`src/rtl/uart_txrx_top.sv`:
```
// Full-duplex 8N1 UART: registered transmitter and a synchronized,
// mid-bit sampling receiver sharing one clock and baud setting.
module uart_txrx_top #(
  parameter int CLK_FREQ  = 25000000,
  parameter int BAUD_RATE = 115200
) (
  input  logic       clk,
  input  logic       rst,
  input  logic       rx,
  output logic       tx,
  output logic [7:0] rx_data,
  output logic       rx_done,
  input  logic       tx_start,
  input  logic [7:0] tx_data_in,
  output logic       tx_busy,
  output logic       tx_done
);
  localparam int CLKS_PER_BIT = CLK_FREQ / BAUD_RATE;
  localparam int CW = $clog2(CLKS_PER_BIT + 1);
  localparam logic [CW-1:0] LAST = CW'(CLKS_PER_BIT - 1);
  localparam logic [CW-1:0] MID  = CW'(CLKS_PER_BIT / 2 - 1);

  typedef enum logic [1:0] {
    TX_IDLE, TX_START, TX_DATA, TX_STOP
  } tx_state_t;

  typedef enum logic [2:0] {
    RX_IDLE, RX_START, RX_DATA, RX_STOP, RX_WAIT
  } rx_state_t;

  tx_state_t     tx_st, tx_st_n;
  logic [CW-1:0] tx_cnt, tx_cnt_n;
  logic [2:0]    tx_idx, tx_idx_n;
  logic [7:0]    tx_sh, tx_sh_n;
  logic          tx_q, tx_q_n;
  logic          tx_last;

  assign tx_last = (tx_cnt == LAST);
  assign tx      = tx_q;
  assign tx_done = ~rst & (tx_st == TX_STOP) & tx_last;
  // a start in the done cycle chains frames, so busy never drops then
  assign tx_busy = ~rst & (tx_st != TX_IDLE)
                 & ~(tx_done & ~tx_start);

  always_ff @(posedge clk) begin
    if (rst) begin
      tx_st  <= TX_IDLE;
      tx_cnt <= '0;
      tx_idx <= '0;
      tx_sh  <= '0;
      tx_q   <= 1'b1;
    end else begin
      tx_st  <= tx_st_n;
      tx_cnt <= tx_cnt_n;
      tx_idx <= tx_idx_n;
      tx_sh  <= tx_sh_n;
      tx_q   <= tx_q_n;
    end
  end

  always_comb begin
    tx_st_n  = tx_st;
    tx_cnt_n = tx_cnt + CW'(1);
    tx_idx_n = tx_idx;
    tx_sh_n  = tx_sh;
    tx_q_n   = tx_q;
    unique case (tx_st)
      TX_IDLE: begin
        tx_cnt_n = '0;
        tx_q_n   = 1'b1;
        if (tx_start) begin
          tx_st_n = TX_START;
          tx_sh_n = tx_data_in;
          tx_q_n  = 1'b0;
        end
      end
      TX_START: begin
        if (tx_last) begin
          tx_cnt_n = '0;
          tx_idx_n = '0;
          tx_st_n  = TX_DATA;
          tx_q_n   = tx_sh[0];
        end
      end
      TX_DATA: begin
        if (tx_last) begin
          tx_cnt_n = '0;
          if (tx_idx == 3'd7) begin
            tx_st_n = TX_STOP;
            tx_q_n  = 1'b1;
          end else begin
            tx_idx_n = tx_idx + 3'd1;
            tx_sh_n  = {1'b0, tx_sh[7:1]};
            tx_q_n   = tx_sh[1];
          end
        end
      end
      TX_STOP: begin
        if (tx_last) begin
          tx_cnt_n = '0;
          if (tx_start) begin
            tx_st_n = TX_START;
            tx_sh_n = tx_data_in;
            tx_q_n  = 1'b0;
          end else begin
            tx_st_n = TX_IDLE;
            tx_q_n  = 1'b1;
          end
        end
      end
      default: tx_st_n = TX_IDLE;
    endcase
  end

  logic          rx_s1, rx_s2;
  rx_state_t     rx_st, rx_st_n;
  logic [CW-1:0] rx_cnt, rx_cnt_n;
  logic [2:0]    rx_idx, rx_idx_n;
  logic [7:0]    rx_sh, rx_sh_n;
  logic [7:0]    rx_data_n;
  logic          rx_done_n;

  always_ff @(posedge clk) begin
    if (rst) begin
      rx_s1   <= 1'b1;
      rx_s2   <= 1'b1;
      rx_st   <= RX_IDLE;
      rx_cnt  <= '0;
      rx_idx  <= '0;
      rx_sh   <= '0;
      rx_data <= '0;
      rx_done <= 1'b0;
    end else begin
      rx_s1   <= rx;
      rx_s2   <= rx_s1;
      rx_st   <= rx_st_n;
      rx_cnt  <= rx_cnt_n;
      rx_idx  <= rx_idx_n;
      rx_sh   <= rx_sh_n;
      rx_data <= rx_data_n;
      rx_done <= rx_done_n;
    end
  end

  always_comb begin
    rx_st_n   = rx_st;
    rx_cnt_n  = rx_cnt + CW'(1);
    rx_idx_n  = rx_idx;
    rx_sh_n   = rx_sh;
    rx_data_n = rx_data;
    rx_done_n = 1'b0;
    unique case (rx_st)
      RX_IDLE: begin
        rx_cnt_n = '0;
        if (!rx_s2) rx_st_n = RX_START;
      end
      RX_START: begin
        if (rx_cnt == MID) begin
          rx_cnt_n = '0;
          rx_idx_n = '0;
          rx_st_n  = rx_s2 ? RX_IDLE : RX_DATA;
        end
      end
      RX_DATA: begin
        if (rx_cnt == LAST) begin
          rx_cnt_n = '0;
          rx_sh_n  = {rx_s2, rx_sh[7:1]};
          if (rx_idx == 3'd7) rx_st_n = RX_STOP;
          else rx_idx_n = rx_idx + 3'd1;
        end
      end
      RX_STOP: begin
        if (rx_cnt == LAST) begin
          rx_cnt_n = '0;
          if (rx_s2) begin
            rx_data_n = rx_sh;
            rx_done_n = 1'b1;
            rx_st_n   = RX_IDLE;
          end else begin
            rx_st_n = RX_WAIT;
          end
        end
      end
      RX_WAIT: begin
        rx_cnt_n = '0;
        if (rx_s2) rx_st_n = RX_IDLE;
      end
      default: rx_st_n = RX_IDLE;
    endcase
  end
endmodule

```
`config.mk`:
```
export PLATFORM = ihp-sg13g2
export DESIGN_NAME = uart_txrx_top
export DESIGN_NICKNAME = d
export VERILOG_FILES = /design/src/rtl/uart_txrx_top.sv
export SDC_FILE = /design/constraint.sdc
export NUM_CORES = 1
export LEC_CHECK = 0
export BUFFER_PORTS_ARGS = -buffer_cell sg13g2_buf_2
export CAP_MARGIN = 20
export CORE_UTILIZATION = 25
export CTS_BUF_LIST = sg13g2_buf_4 sg13g2_buf_8
export DETAILED_ROUTE_END_ITERATION = 8
export SLEW_MARGIN = 20
export SYNTH_ARGS = -nofsm -noshare
export SYNTH_HDL_FRONTEND = slang
export SYNTH_SLANG_ARGS = --single-unit
export TNS_END_PERCENT = 10
```
`constraint.sdc`:
```
create_clock -name clk -period 1.6 [get_ports clk]
set_input_delay 0.24 -clock clk [delete_from_list [all_inputs] [get_ports clk]]
set_output_delay 0.24 -clock clk [all_outputs]
set_load 0.005 [all_outputs]
```
Word level (Yosys, flattened, before mapping)

Cells that the tools add are included.

$add $sub $neg: 4
Equal/unequal tests: 25
Muxes and demuxes: 41
Bitwise operators: 10
Reduce and logical (&&, ||, !) cells: 18

Operators with widths:

| cell                                                 | number |
|---|---|
| two-way mux 8 bit                                    | 7 |
| case mux 8 bit (3 select lines)                      | 2 |
| two-way mux 3 bit                                    | 13 |
| inequality test 2 bit (second input constant)        | 13 |
| adder 8 x 1 -> 8 bit (second input constant)         | 2 |
| equality test 8 bit (second input constant)          | 2 |
| case mux 8 bit (2 select lines)                      | 1 |
| case mux 3 bit (5 select lines)                      | 1 |
| two-way mux 2 bit                                    | 6 |
| case mux 3 bit (2 select lines)                      | 2 |
| AND reduction 4 bit                                  | 3 |
| equality test 3 bit (second input constant)          | 3 |
| equality test 8 x 7 -> 1 bit (second input constant) | 1 |
| case mux 2 bit (4 select lines)                      | 1 |
| two-way mux 1 bit                                    | 7 |
| adder 3 x 1 -> 3 bit (second input constant)         | 2 |
| equality test 3 x 2 -> 1 bit (second input constant) | 2 |
| AND reduction 3 bit                                  | 2 |
| AND reduction 6 bit                                  | 1 |
| nonzero test 2 bit                                   | 3 |
| OR reduction 3 bit                                   | 2 |
| AND 1 bit                                            | 5 |
| inverter 1 bit                                       | 5 |
| AND reduction 5 bit                                  | 1 |
| other kinds (9)                                      | 11 |

Register bits: 55
Bits of input ports: 12
Output and inout bits: 12
Logic and storage cells: 111

Depth between registers and ports, before layout

Gate-level depths: netlist of the first run.

Word-level depth: 6
Mapped depth: 7
Depth with buffers taken out: 5

Least setup slack after synthesis of the first run

Ideal clock, no wire load.

Path type: flip-flop to output port
Start: reg tx_cnt[0]
End: out tx_busy
Data arrival time: 0.857 ns
Data required time: 1.360 ns
Setup slack: 0.503 ns
Cell stages (with the launch flop): 7
Path buffers: 1
Cell sequence: dfrbpq_1 > nand2b_1 > nor4_2 > buf_2 > nand3_1 > nor2_1 > nor3_1

Word-level cells in the longest chain between the ends: 5

Ends and longest elaborated chain:

| item                     | line | RTL |
|---|---|---|
| start: declaration       | 32   | `logic [CW-1:0] tx_cnt, tx_cnt_n;` |
| start signal: assignment | 54   | `tx_cnt <= tx_cnt_n;` |
| equality test 8 bit      | 38   | `assign tx_last = (tx_cnt == LAST);` |
| AND 1 bit                | 40   | `assign tx_done = ~rst & (tx_st == TX_STOP) & tx_last;` |
| AND 1 bit                | 43   | `& ~(tx_done & ~tx_start);` |
| inverter 1 bit           | 43   |  |
| AND 1 bit                | 43   |  |
| end: declaration         | 15   | `output logic tx_busy,` |

No other way between the ends.

Worst setup path after layout of the first run

Start: reg tx_cnt[0]
End: reg tx_sh[3]

Word-level cells in the longest chain between the ends: 3
Elaborated cells on any way between the ends: 4
Those cells by class: 3 x eq/ne; 1 x reduce/logical

Ends and longest elaborated chain:

| item                                   | line | RTL |
|---|---|---|
| equality test 8 bit *                  | 38   |  |
| inequality test 2 bit (no source line) | --   |  |
| AND reduction 4 bit (no source line) * | --   |  |
| end signal: assignment                 | 56   | `tx_sh <= tx_sh_n;` |
| end: declaration                       | 34   | `logic [7:0] tx_sh, tx_sh_n;` |

Every way passes the cells marked *; elsewhere a longest branch is shown, timed or not.
A chain may end at the register's enable or synchronous reset.

==> results.md, run 1 <==
Synth:
- The sequential area share after synthesis is 51.9%.
- The area of the mapped netlist is 0.00519 mm².
- By area the synthesized netlist is led by dfrbpq_1 (52%), nand2_1 (6.3%), mux2_1 (5.2%).
- The largest total area in the synthesized netlist belongs to dfrbpq_1.
- The count of cell types in the netlist is 30.
- For this run, the number of Yosys warnings is 1.
- The synthesized design contains 55 register bits.
- The synthesized area divided by synthesized cell count is 16.7 µm².
- In this run the biggest area consumer among cell types represents 51.9% of the synthesized area.
- The number of instances in the synthesized netlist is 311.

STA:
- The actual transition at the worst max-transition pin is 0.692 ns.
- The total setup violations reported at the end of the flow is 0.
- The final number of max-transition violations came to 0.
- The shortest period the worst path allows is 1.44 ns.
- The worst pin sits at a relative slew slack of 72.4%.
- The worst-case setup margin in the final layout is 0.164 ns.
- The maximum operating frequency is ~0.7 GHz.
- Setup repair after global routing left no endpoint under its margin.
- The number of max-fanout violations in the final report is 0.
- Setup total negative slack on the finished layout was measured at 0 ns.
- The number of hold violations in the final report is 0.
- Across the routed clock network, the largest skew measured is 0.00240 ns.
- Of the available clock period, the critical path in the final layout requires between 80 and 90%.

Clocking:
- In this run, post-CTS hold repair placed 0 buffers.
- The maximum level of the CTS H-tree is 3.
- The number of clock buffers added by TritonCTS is 9.
- The number of buffers added for setup after CTS is 0.
- The clock root buffer is buf_8.
- Clock tree synthesis found a total of 55 sinks.
- The number of cells upsized or downsized after cts is 0.
- Clock-pin slew was measured on the worst setup and hold paths at 0.03 ns.
- At the later pin of the worst-skew pair, clock insertion delay measures roughly 0.18 ns.
- TritonCTS built the clock tree.
- The maximum buffer depth of the clock tree is 2.

Drt:
- The detailed router placed 2,219 vias in this run.
- Once detail routing completed, the nets flagged for antenna violations numbered 0.
- Using the TritonRoute via totals, the vias-per-cell ratio works out to ~5.5.
- The count of routing violations after the opening detailed-route iteration is 70.
- Summed over all nets, wire length on Metal4 after detailed routing comes to 154 µm.
- The total iterations of the first detailed-routing run is 4.
- The routed length per instance is 19.8 µm.
- The sum of routed wire segments on Metal2 is 4260 µm.
- The total length of routed wires is a little under 8000 µm.
- In the routed design, unresolved DRC markers number 0.
- The routed wire length on Metal3 is 3500 µm.

Critical path:
- The beginning of the worst register-to-register path is tx_cnt[0].
- The launch point of the worst path is tx_cnt[0].
- The delay of the slowest cell on the worst path is 0.44 ns.
- The endpoint type of the worst setup path is a register.
- STA classifies the critical path startpoint as a register.
- By startpoint and endpoint, the worst setup path is classified as reg -> reg.
- The slowest stage of the critical path belongs to the cell a221oi_1.
- Traced cell by cell, the critical path runs through nand2b_1, nor4_2, buf_1, and3_1, a221oi_1, mux2_1.
- STA puts the critical path data arrival time at 1.49 ns.
- The largest driver fanout on the critical path is 8.
- The required arrival time at the worst endpoint is 1.65 ns.

Global route:
- The initial antenna violation count came to 0.
- The largest net degree at the start of global routing is 9.
- The overall global routing resource usage is 3.57%.
- The number of global-route vias before repair is 2,256.
- The remaining global-route overflow is 0.
- The global-route wire length before repair is 13,100 µm.

Finish:
- In the final layout, the share of cells above drive strength 1 is 8.75%.
- The design area is 0.00601 mm².
- After the last flow step, the layout net total stands at 413.
- The repair_antennas step left the layout with diodes totalling 0.
- Cells fill 30.0% of the core in the end.
- The synthesis-to-finish area growth is 15.8%.

Place:
- Detailed placement finished with a half-perimeter wire length of between 6000 and 7000 µm.
- At the end of routability-driven placement, the weighted congestion stood at 0.474.
- Prior to clock tree synthesis, the placed netlist has a worst setup slack of approximately 0.16 ns.
- The number of input and output port buffers inserted is 23.
- The total cell area at the placement stage is 0.00580 mm².

Pwr:
- The static power due to leakage is roughly 890 nW.
- The total power consumption of the routed design is slightly below 3 mW.
- Across the VDD grid, the largest voltage drop is 2.34 mV.
- The power per cell area is 491 mW/mm².

Floorplan:
- During I/O placement, the number of pins put on the boundary was 24.
- Across the placement rows, the number of tap cells is 0.
- The die covers ~0.032 mm².
- Measured along the y axis, the die boundary spans 179 µm.
- The floorplan has 37 rows.
- The total area inside the core boundary comes to roughly 0.020 mm².
- The effective utilization at floorplan is 25.9%.
- From left edge to right edge, the die measures 179 µm.

Min path:
- The worst hold path begins at rx.
- The classification of the worst-slack hold path is in -> reg.

Flow run:
- The tool flagged a number of max-cap violations equal to 0.

Status:
- The flow ran to the end, and the final reports show no timing, DRC or antenna violations.
==> where the power goes <==
| part | total, mW | switching, mW | internal, mW |
|---|---|---|---|
| Combinational | 0.249 | 0.142 | 0.107 |
| Clock | 0.747 | 0.330 | 0.416 |
| Sequential | 1.96 | 0.0355 | 1.92 |
| Total | 2.95 | 0.507 | 2.44 |
==> layer usage <==
layer   up-vias  global-route usage, %  share of wire, %
Metal2      969                   8.77                54
Metal1     1217                      -                 -
Metal4        0                      0               1.9
Metal3       33                   5.81                44
Metal5        -                      0                 0
==> cells in the final DEF (no fill, tap or decap), types with 7 or more instances in the layout <==
cell       n
nor2_1    31
nand2_1   45
a22oi_1    7
dfrbpq_1  55
xor2_1    10
buf_8      9
buf_2     23
buf_1     16
tiehi     55
inv_1     10
nand2b_1   7
a21oi_1   26
a21o_1     7
nor3_1    10
mux2_1    15
nor2b_1   13
and2_1    15
==> cell families after synthesis <==
logic type / synth area share (%)
AND/OR/NAND/NOR: 25.5
flip-flops: 51.9
AO/OA/AOI/OAI: 9.60
buffers and inverters: 3.18
XOR/XNOR: 4.47
multiplexers: 5.24
other: 0.140
==> final timing paths <==
| kind | depth (start not counted) | slack (ns) | to |
|---|---|---|---|
| min | 2 | 0.23 | rx_s1 |
| max | 6 | 0.16 | tx_sh[3] |
| max reg2reg | 6 | 0.16 | tx_sh[3] |
| min reg2reg | 1 | 0.28 | rx_s2 |
==> Yosys cell counts, drive strengths merged <==
cell type,n
nor3,10
xor2,10
a21oi,26
and3,6
nor2b,15
xnor2,6
nor2,31
and4,3
inv,9
nand2,45
tiehi,1
a21o,7
or2,6
nand4,5
a22oi,7
nand2b,7
a221oi,3
nand3b,2
nand3,3
nor4,2
or3,2
and2,15
dfrbpq,55
o21ai,6
buf,14
mux2,15
==> critical path, delay by kind of cell, from the launching register on <==
family | cells | cell delay [ns]
buffers and inverters | 1 | 0.11
AND/OR/NAND/NOR | 3 | 0.26
flip-flops | 1 | 0.22
AO/OA/AOI/OAI | 1 | 0.44
multiplexers | 1 | 0.28
==> cell type report <==
class,instances,area [µm²]
Clock inverter,1,5.44
Clock buffer,9,212
Timing Repair Buffer,39,325
Fill cell,1367,14100
Sequential cell,55,2690
Multi-Input combinational cell,232,2330
Tie cell,55,399
Inverter,9,49.0
==> flip-flops by register name (all words and copies together), names as in the netlist <==
name,cells
rx_cnt,8
rx_data,8
rx_idx,3
rx_sh,8
rx_s1,1
tx_sh,8
tx_cnt,8
tx,1
rx_s2,1
tx_idx,3
rx_st,3
tx_st,2
rx_done,1
==> per-stage QoR <==
step / hold WS, ns / std cells
5_1_grt: 0.227 / 400
6_report: 0.230 / 400
2_1_floorplan: 0.266 / 365
3_3_place_gp: 0.273 / 390
4_1_cts: 0.221 / 400
3_5_place_dp: 0.272 / 390
(Power assumes the default switching activity.)
==> run 2: changes to the inputs <==
--- a/config.mk
+++ b/config.mk
@@ -5,7 +5,7 @@
 export SDC_FILE = /design/constraint.sdc
 export NUM_CORES = 1
 export LEC_CHECK = 0
-export BUFFER_PORTS_ARGS = -buffer_cell sg13g2_buf_2
+export BUFFER_PORTS_ARGS = -buffer_cell sg13g2_buf_4
 export CAP_MARGIN = 20
 export CORE_UTILIZATION = 25
 export CTS_BUF_LIST = sg13g2_buf_4 sg13g2_buf_8
==> run 2 against run 1 <==
First-iteration DRC count up 36%; sequential share of layout area down 0.91 points; hold slack worse by 0.022 ns.
==> results.md, run 2 (synthesis results as in run 1) <==
Status:
- Outcome: finished clean (unchanged).

Finish:
- The synthesis-to-finish area growth is 18.2% (was 15.8%).
- The number of antenna repair diodes was 0 (unchanged).
- The fraction of final layout cells sized beyond drive strength 1 is 8.75% (unchanged).
- The count of non-filler cells in the finished layout is 400 (unchanged).
- The number of nets in the finished design is 413 (unchanged).
- Leading cell types in the layout, fill and taps excluded: dfrbpq_1 (55), tiehi (55), nand2_1 (45), nor2_1 (31), a21oi_1 (26) (unchanged).
- The fraction of the core area covered by cells at the end of the flow is 30.6% (was 30.0%).

Clocking:
- The number of buffers inserted during clock tree synthesis came to 9 (unchanged).
- The CTS clock-pin slew for the worst setup and hold paths came to 0.03 ns (about the same).
- The maximum level of the CTS H-tree is 3 (unchanged).
- The maximum buffer depth of the clock tree is 2 (unchanged).
- The cts-stage hold buffer count is 0 (unchanged).
- The clock latency on the worst-skew pair is 0.18 ns (about the same).
- The clock net sink count came to 55 (unchanged).
- The clock tree from TritonCTS was built (unchanged).
- The clock root buffer is buf_8 (unchanged).
- The number of cells upsized or downsized after cts is 0 (unchanged).
- The number of buffers added for setup after CTS is 0 (unchanged).

Global route:
- The global-route wire length before repair is 13,200 µm (was 13,100 µm).
- The remaining global-route overflow came to 0 (unchanged).
- The number of global-route vias before repair is 2,283 (was 2,256).
- The largest net degree at the start of global routing came to 9 (unchanged).
- The initial antenna violation count is 0 (unchanged).
- The overall global routing resource usage is 3.57% (unchanged).

Critical path:
- Cell-by-cell listing of the critical path: and3_1, nor2_1, a221oi_1, mux2_1 (was nand2b_1, nor4_2, buf_1, and3_1, a221oi_1, mux2_1).
- The kind of start point of the critical path is a register (unchanged).
- The critical path start-end classification was reg -> reg (unchanged).
- The arrival time at the worst endpoint is 1.47 ns (was 1.49 ns).
- The largest driver fanout on the critical path came to 8 (unchanged).
- The delay of the slowest cell on the worst path is 0.58 ns (was 0.44 ns).
- The required arrival time at the worst endpoint is 1.66 ns (was 1.65 ns).
- The buffers plus inverters on the worst setup path is 0 (was 1).
- The endpoint type of the worst setup path is a register (unchanged).
- The standard cell with the maximum stage delay on the critical path was a221oi_1 (unchanged).
- The largest delay contributor family on the critical path is compound AO/OA/AOI/OAI gates (unchanged).

STA:
- The maximum operating frequency is 0.710 GHz (was 0.696 GHz).
- The headroom to the max-slew limit is 71.1% (was 72.4%).
- The worst-case setup margin in the final layout is 0.192 ns (was 0.164 ns).
- The total setup violations reported at the end of the flow is 0 (unchanged).
- The setup clock skew after layout is 0.00307 ns (was 0.00240 ns).
- The number of hold violations in the final report is 0 (unchanged).
- The final critical-path share of the clock period is 88.0% (was 89.7%).
- The shortest period the worst path allows is 1.41 ns (was 1.44 ns).
- The final sum of negative setup slack is 0 ns (unchanged).
- The actual transition at the worst max-transition pin was 0.724 ns (was 0.692 ns).
- Unrepaired setup endpoints after global routing: false (unchanged).
- The final number of max-transition violations is 0 (unchanged).
- The number of max-fanout violations in the final report is 0 (unchanged).

Drt:
- The via-per-instance ratio is 5.51 (was 5.55).
- The total length of routed wires came to 7950 µm (was 7910 µm).
- The total iterations of the first detailed-routing run is 4 (unchanged).
- The number of DRC violations after detailed routing is 0 (unchanged).
- The post-route antenna net violation count is 0 (unchanged).
- The count of routing violations after the opening detailed-route iteration is 95 (was 70).
- The routed length per instance is 19.9 µm (was 19.8 µm).
- The total vias in the final route is 2,203 (was 2,219).

Floorplan:
- The number of placement rows is 37 (unchanged).
- The effective utilization at floorplan came to 25.9% (unchanged).
- The I/O pin total is 24 (unchanged).
- The height of the die was 179 µm (unchanged).
- The die area came to 0.0321 mm² (unchanged).
- The chip width was 179 µm (unchanged).
- The core area is 0.0201 mm² (unchanged).
- The total number of tap cells is 0 (unchanged).

Place:
- The number of input and output port buffers inserted is 23 (unchanged).
- The worst slack at placement is 0.190 ns (was 0.156 ns).
- The half-perimeter wire length of the detailed placement result came to 6010 µm (was 6020 µm).
- The last weighted congestion value of the routability-driven placer came to 0.479 (was 0.474).
- The total instance count after detailed placement came to 390 (unchanged).

Pwr:
- The power per cell area is 482 mW/mm² (was 491 mW/mm²).
- The static power due to leakage is 892 nW (was 893 nW).
- The worst IR drop on VDD is 2.50 mV (was 2.34 mV).

Flow run:
- The number of max-cap violations is 0 (unchanged).

Min path:
- The classification of the worst-slack hold path is in -> reg (unchanged).
## run 2: cell types whose count changed in the layout (fill, tap and decap cells not counted)
cell	before	now
buf_2	23	0
buf_4	0	23
## run 2: path summary, 6_finish.rpt
path | startpoint | end | slack, ns | cells past startpoint
hold / removal | rst | tx_cnt[1] | 0.21 | 2
setup / recovery | tx_idx[1] | tx_sh[6] | 0.19 | 4
setup reg to reg | tx_idx[1] | tx_sh[6] | 0.19 | 4
hold reg to reg | rx_s1 | rx_s2 | 0.28 | 1
## run 2: report_power, final
part	internal [mW]	switching [mW]
clock network	0.416	0.332
logic	0.115	0.138
registers	1.92	0.0349
total	2.45	0.505
## run 2: metrics by stage
| step | power [mW] | hold WS, ns | cell area [µm²] |
|---|---|---|---|
| 3_3_place_gp | 2.22 | 0.273 | 5920 |
| 3_5_place_dp | 2.22 | 0.273 | 5920 |
| 2_1_floorplan | 2.16 | 0.266 | 5590 |
| 5_1_grt | 3.07 | 0.203 | 6140 |
| 6_report | 2.96 | 0.208 | 6140 |
| 4_1_cts | 2.99 | 0.197 | 6140 |
## run 2: final cells by class
type | instances | area (µm²)
fill | 1347 | 13900
clock buffer | 9 | 212
sequential | 55 | 2690
multi-input combinational | 232 | 2330
timing repair buffer | 39 | 450
clock inverter | 1 | 5.44
tie | 55 | 399
inverter | 9 | 49.0
## run 2: metal layers
layer   global-route usage, %  vias to the layer above  routed length (µm)
Metal2                   8.71                      955                4360
Metal1                      -                     1216                   -
Metal5                      0                        -                   4
Metal4                 0.0140                        2                  75
Metal3                   5.84                       30                3510
==> run 3: changes to the inputs <==
--- a/config.mk
+++ b/config.mk
@@ -10,6 +10,7 @@
 export CORE_UTILIZATION = 25
 export CTS_BUF_LIST = sg13g2_buf_4 sg13g2_buf_8
 export DETAILED_ROUTE_END_ITERATION = 8
+export REMOVE_ABC_BUFFERS = 1
 export SLEW_MARGIN = 20
 export SYNTH_ARGS = -nofsm -noshare
 export SYNTH_HDL_FRONTEND = slang
==> run 3 against run 2 <==
Die area is the same; sequential power is essentially flat; non-clock buffer count shrank 1; via count shrank 0.18%; first-iteration DRC count shrank 23%; combinational power is essentially flat; final area shrank 0.12%; register-to-register slack gained 0.02 ns; clock-buffer cell count is the same; final cell count shrank 0.25%; hold slack gained 0.022 ns; critical path type is now reg -> out; critical endpoint is now tx_busy; largest cell class unchanged.
==> results.md, run 3 (synthesis results as in run 1) <==
Drt:
- The sum of routed wire segments on Metal2 was 4300 µm (was 4360 µm).
- The count of routing violations after the opening detailed-route iteration is 73 (was 95).
- The post-route antenna net violation count is 0 (unchanged).
- The routed length per instance is 19.7 µm (was 19.9 µm).
- The sum of Metal4 wire segment lengths after detailed routing is 62 µm (was 75 µm).
- The number of DRC violations after detailed routing is 0 (unchanged).
- The routed wire length on Metal3 is 3480 µm (was 3510 µm).
- The total length of routed wires is 7850 µm (was 7950 µm).
- The total iterations of the first detailed-routing run is 4 (unchanged).
- The total vias in the final route is 2,199 (was 2,203).
- The via-per-instance ratio was 5.51 (about the same).

Global route:
- The fraction of Metal4 tracks used by global routing is 0% (was 0.0140%).
- The largest net degree at the start of global routing was 9 (unchanged).
- The initial antenna violation count came to 0 (unchanged).
- The number of global-route vias before repair is 2,344 (was 2,283).
- The Metal2 track demand over resource in global routing is 8.57% (was 8.71%).
- The Metal3 demand-to-capacity share in global routing is 5.89% (was 5.84%).
- The overall global routing resource usage is 3.55% (was 3.57%).
- The remaining global-route overflow is 0 (unchanged).
- The global-route wire length before repair is 13,300 µm (was 13,200 µm).
- The most heavily used metal layer in global routing is Metal2 (unchanged).

Pwr:
- The sequential share of power is 66.4% (was 66.1%).
- The internal power of the cells is 2.45 mW (about the same).
- The switching part of the total is 16.9% (was 17.1%).
- The static power due to leakage is 895 nW (was 892 nW).
- The power per cell area is 481 mW/mm² (was 482 mW/mm²).
- The net switching power of the design was 0.498 mW (was 0.505 mW).
- The worst IR drop on VDD was 5.96 mV (was 2.50 mV).
- The relative contribution of the clock network to total power is 25.0% (was 25.3%).
- The total power consumption of the routed design came to 2.95 mW (was 2.96 mW).
- The share of power burned in combinational logic is 8.6% (was 8.5%).

STA:
- The worst-case setup margin in the final layout came to 0.184 ns (was 0.192 ns).
- The number of max-fanout violations in the final report is 0 (unchanged).
- The setup clock skew after layout came to 0.00254 ns (was 0.00307 ns).
- The final number of max-transition violations is 0 (unchanged).
- The worst hold slack is 0.229 ns (was 0.208 ns).
- The actual transition at the worst max-transition pin is 0.698 ns (was 0.724 ns).
- The headroom to the max-slew limit is 72.1% (was 71.1%).
- The final sum of negative setup slack is 0 ns (unchanged).
- The shortest period the worst path allows came to 1.42 ns (was 1.41 ns).
- The number of hold violations in the final report is 0 (unchanged).
- Unrepaired setup endpoints after global routing: false (unchanged).
- The total setup violations reported at the end of the flow is 0 (unchanged).
- The final critical-path share of the clock period is 88.5% (was 88.0%).
- The maximum operating frequency is 0.706 GHz (was 0.710 GHz).

Critical path:
- The beginning of the worst register-to-register path is tx_st[0] (was tx_idx[1]).
- The launch point of the worst path is tx_cnt[0] (was tx_idx[1]).
- The number of gates on the worst path with buffers counted is 6 (was 4).
- The critical path start-end classification is reg -> out (was reg -> reg).
- The required arrival time at the worst endpoint is 1.36 ns (was 1.66 ns).
- The arrival time at the worst endpoint is 1.18 ns (was 1.47 ns).
- The kind of start point of the critical path is a register (unchanged).
- The critical path capture point is tx_busy (was tx_sh[6]).
- The worst-case reg-to-reg path depth is 3 (was 4).
- Cell-by-cell listing of the critical path: nand2b_1, nor4_2, nand3_1, nor2_1, nor3_1, buf_4 (was and3_1, nor2_1, a221oi_1, mux2_1).
- The terminus of the critical flop-to-flop path is tx_sh[2] (was tx_sh[6]).
- The slack of the worst reg-to-reg path was 0.21 ns (was 0.19 ns).
- The largest driver fanout on the critical path was 7 (was 8).
- The endpoint type of the worst setup path is an output pin (was register).
- The delay of the slowest cell on the worst path is 0.29 ns (was 0.58 ns).
- The standard cell with the maximum stage delay on the critical path is nor4_2 (was a221oi_1).
- The largest delay contributor family on the critical path was simple AND/OR/NAND/NOR gates (was compound AO/OA/AOI/OAI gates).
- The buffers plus inverters on the worst setup path is 1 (was 0).

Floorplan:
- The number of placement rows is 37 (unchanged).
- The height of the die is 179 µm (unchanged).
- The I/O pin total is 24 (unchanged).
- The effective utilization at floorplan was 25.9% (unchanged).
- The total number of tap cells came to 0 (unchanged).
- The die area is 0.0321 mm² (unchanged).
- The core area is 0.0201 mm² (unchanged).
- The chip width is 179 µm (unchanged).

Clocking:
- The number of cells upsized or downsized after cts is 0 (unchanged).
- The maximum buffer depth of the clock tree is 2 (unchanged).
- The number of buffers inserted during clock tree synthesis is 9 (unchanged).
- The clock tree from TritonCTS is built (unchanged).
- The maximum level of the CTS H-tree is 3 (unchanged).
- The clock latency on the worst-skew pair is 0.17 ns (was 0.18 ns).
- The number of buffers added for setup after CTS is 0 (unchanged).
- The clock root buffer is buf_8 (unchanged).
- The clock net sink count came to 55 (unchanged).
- The cts-stage hold buffer count is 0 (unchanged).
- The CTS clock-pin slew for the worst setup and hold paths was 0.03 ns (about the same).

Finish:
- The number of nets in the finished design is 412 (was 413).
- Leading cell types in the layout, fill and taps excluded: dfrbpq_1 (55), tiehi (55), nand2_1 (45), nor2_1 (31), a21oi_1 (26) (unchanged).
- The fraction of final layout cells sized beyond drive strength 1 is 8.77% (was 8.75%).
- The number of antenna repair diodes is 0 (unchanged).
- The area of the multi-input gates came to 0.00233 mm² (unchanged).
- The register area came to 0.00269 mm² (unchanged).
- The fill cell total of the finished layout is 1,325 (was 1,347).
- The synthesis-to-finish area growth is 18.0% (was 18.2%).

Status:
- Outcome: finished clean (unchanged).

Place:
- The last weighted congestion value of the routability-driven placer came to 0.487 (was 0.479).
- The number of input and output port buffers inserted is 23 (unchanged).
- The half-perimeter wire length of the detailed placement result is 6000 µm (was 6010 µm).
- The worst slack at placement was 0.182 ns (was 0.190 ns).

Min path:
- The classification of the worst-slack hold path is in -> reg (unchanged).

Flow run:
- The number of max-cap violations is 0 (unchanged).
==> run 3: cell count changes in the layout (fill, tap and decap cells not counted), sizes merged <==
cell  before  now
buf       48   47
==> run 3: final cells by class <==
| class | instances | area share, % |
|---|---|---|
| inverter | 9 | 0.799 |
| clock inverter | 1 | 0.0888 |
| timing repair buffer | 38 | 7.22 |
| sequential | 55 | 43.9 |
| tie | 55 | 6.51 |
| multi-input combinational | 232 | 38.0 |
| clock buffer | 9 | 3.46 |
==> run 3: worst register-to-register path, stage delays in order, from the launching register on <==
cell      delay [ns]
dfrbpq_1        0.23
nor2_1          0.14
a221oi_1        0.61
mux2_1          0.28
==> run 3: worst min-delay path by stage <==
stage           endpoint  depth (start not counted)  start
2_1_floorplan      rx_s2                          1  rx_s1
3_3_place_gp       rx_s2                          1  rx_s1
3_5_place_dp       rx_s2                          1  rx_s1
4_1_cts         tx_st[1]                          2    rst
5_1_grt        tx_cnt[1]                          2    rst
6_report        tx_st[1]                          2    rst
==> run 3: through the flow <==
step	area (µm²)	std cells	util, %
2_1_floorplan	5470	351	-
3_3_place_gp	5910	389	29.5
3_5_place_dp	5910	389	29.5
4_1_cts	6130	399	30.5
5_1_grt	6130	399	30.5
6_report	6130	399	30.5
==> run 3: per-layer routing <==
layer	up-vias	part of all wire, %
Metal3	25	44
Metal4	0	0.79
Metal2	963	55
Metal5	-	0
Metal1	1211	-
==> run 3: power by group through the flow <==
stage,logic (mW),clock network (mW),registers (mW)
2_1_floorplan,0.176,0,1.96
3_3_place_gp,0.245,0,1.97
3_5_place_dp,0.251,0,1.98
4_1_cts,0.252,0.766,1.96
5_1_grt,0.286,0.820,1.96
6_report,0.254,0.737,1.96
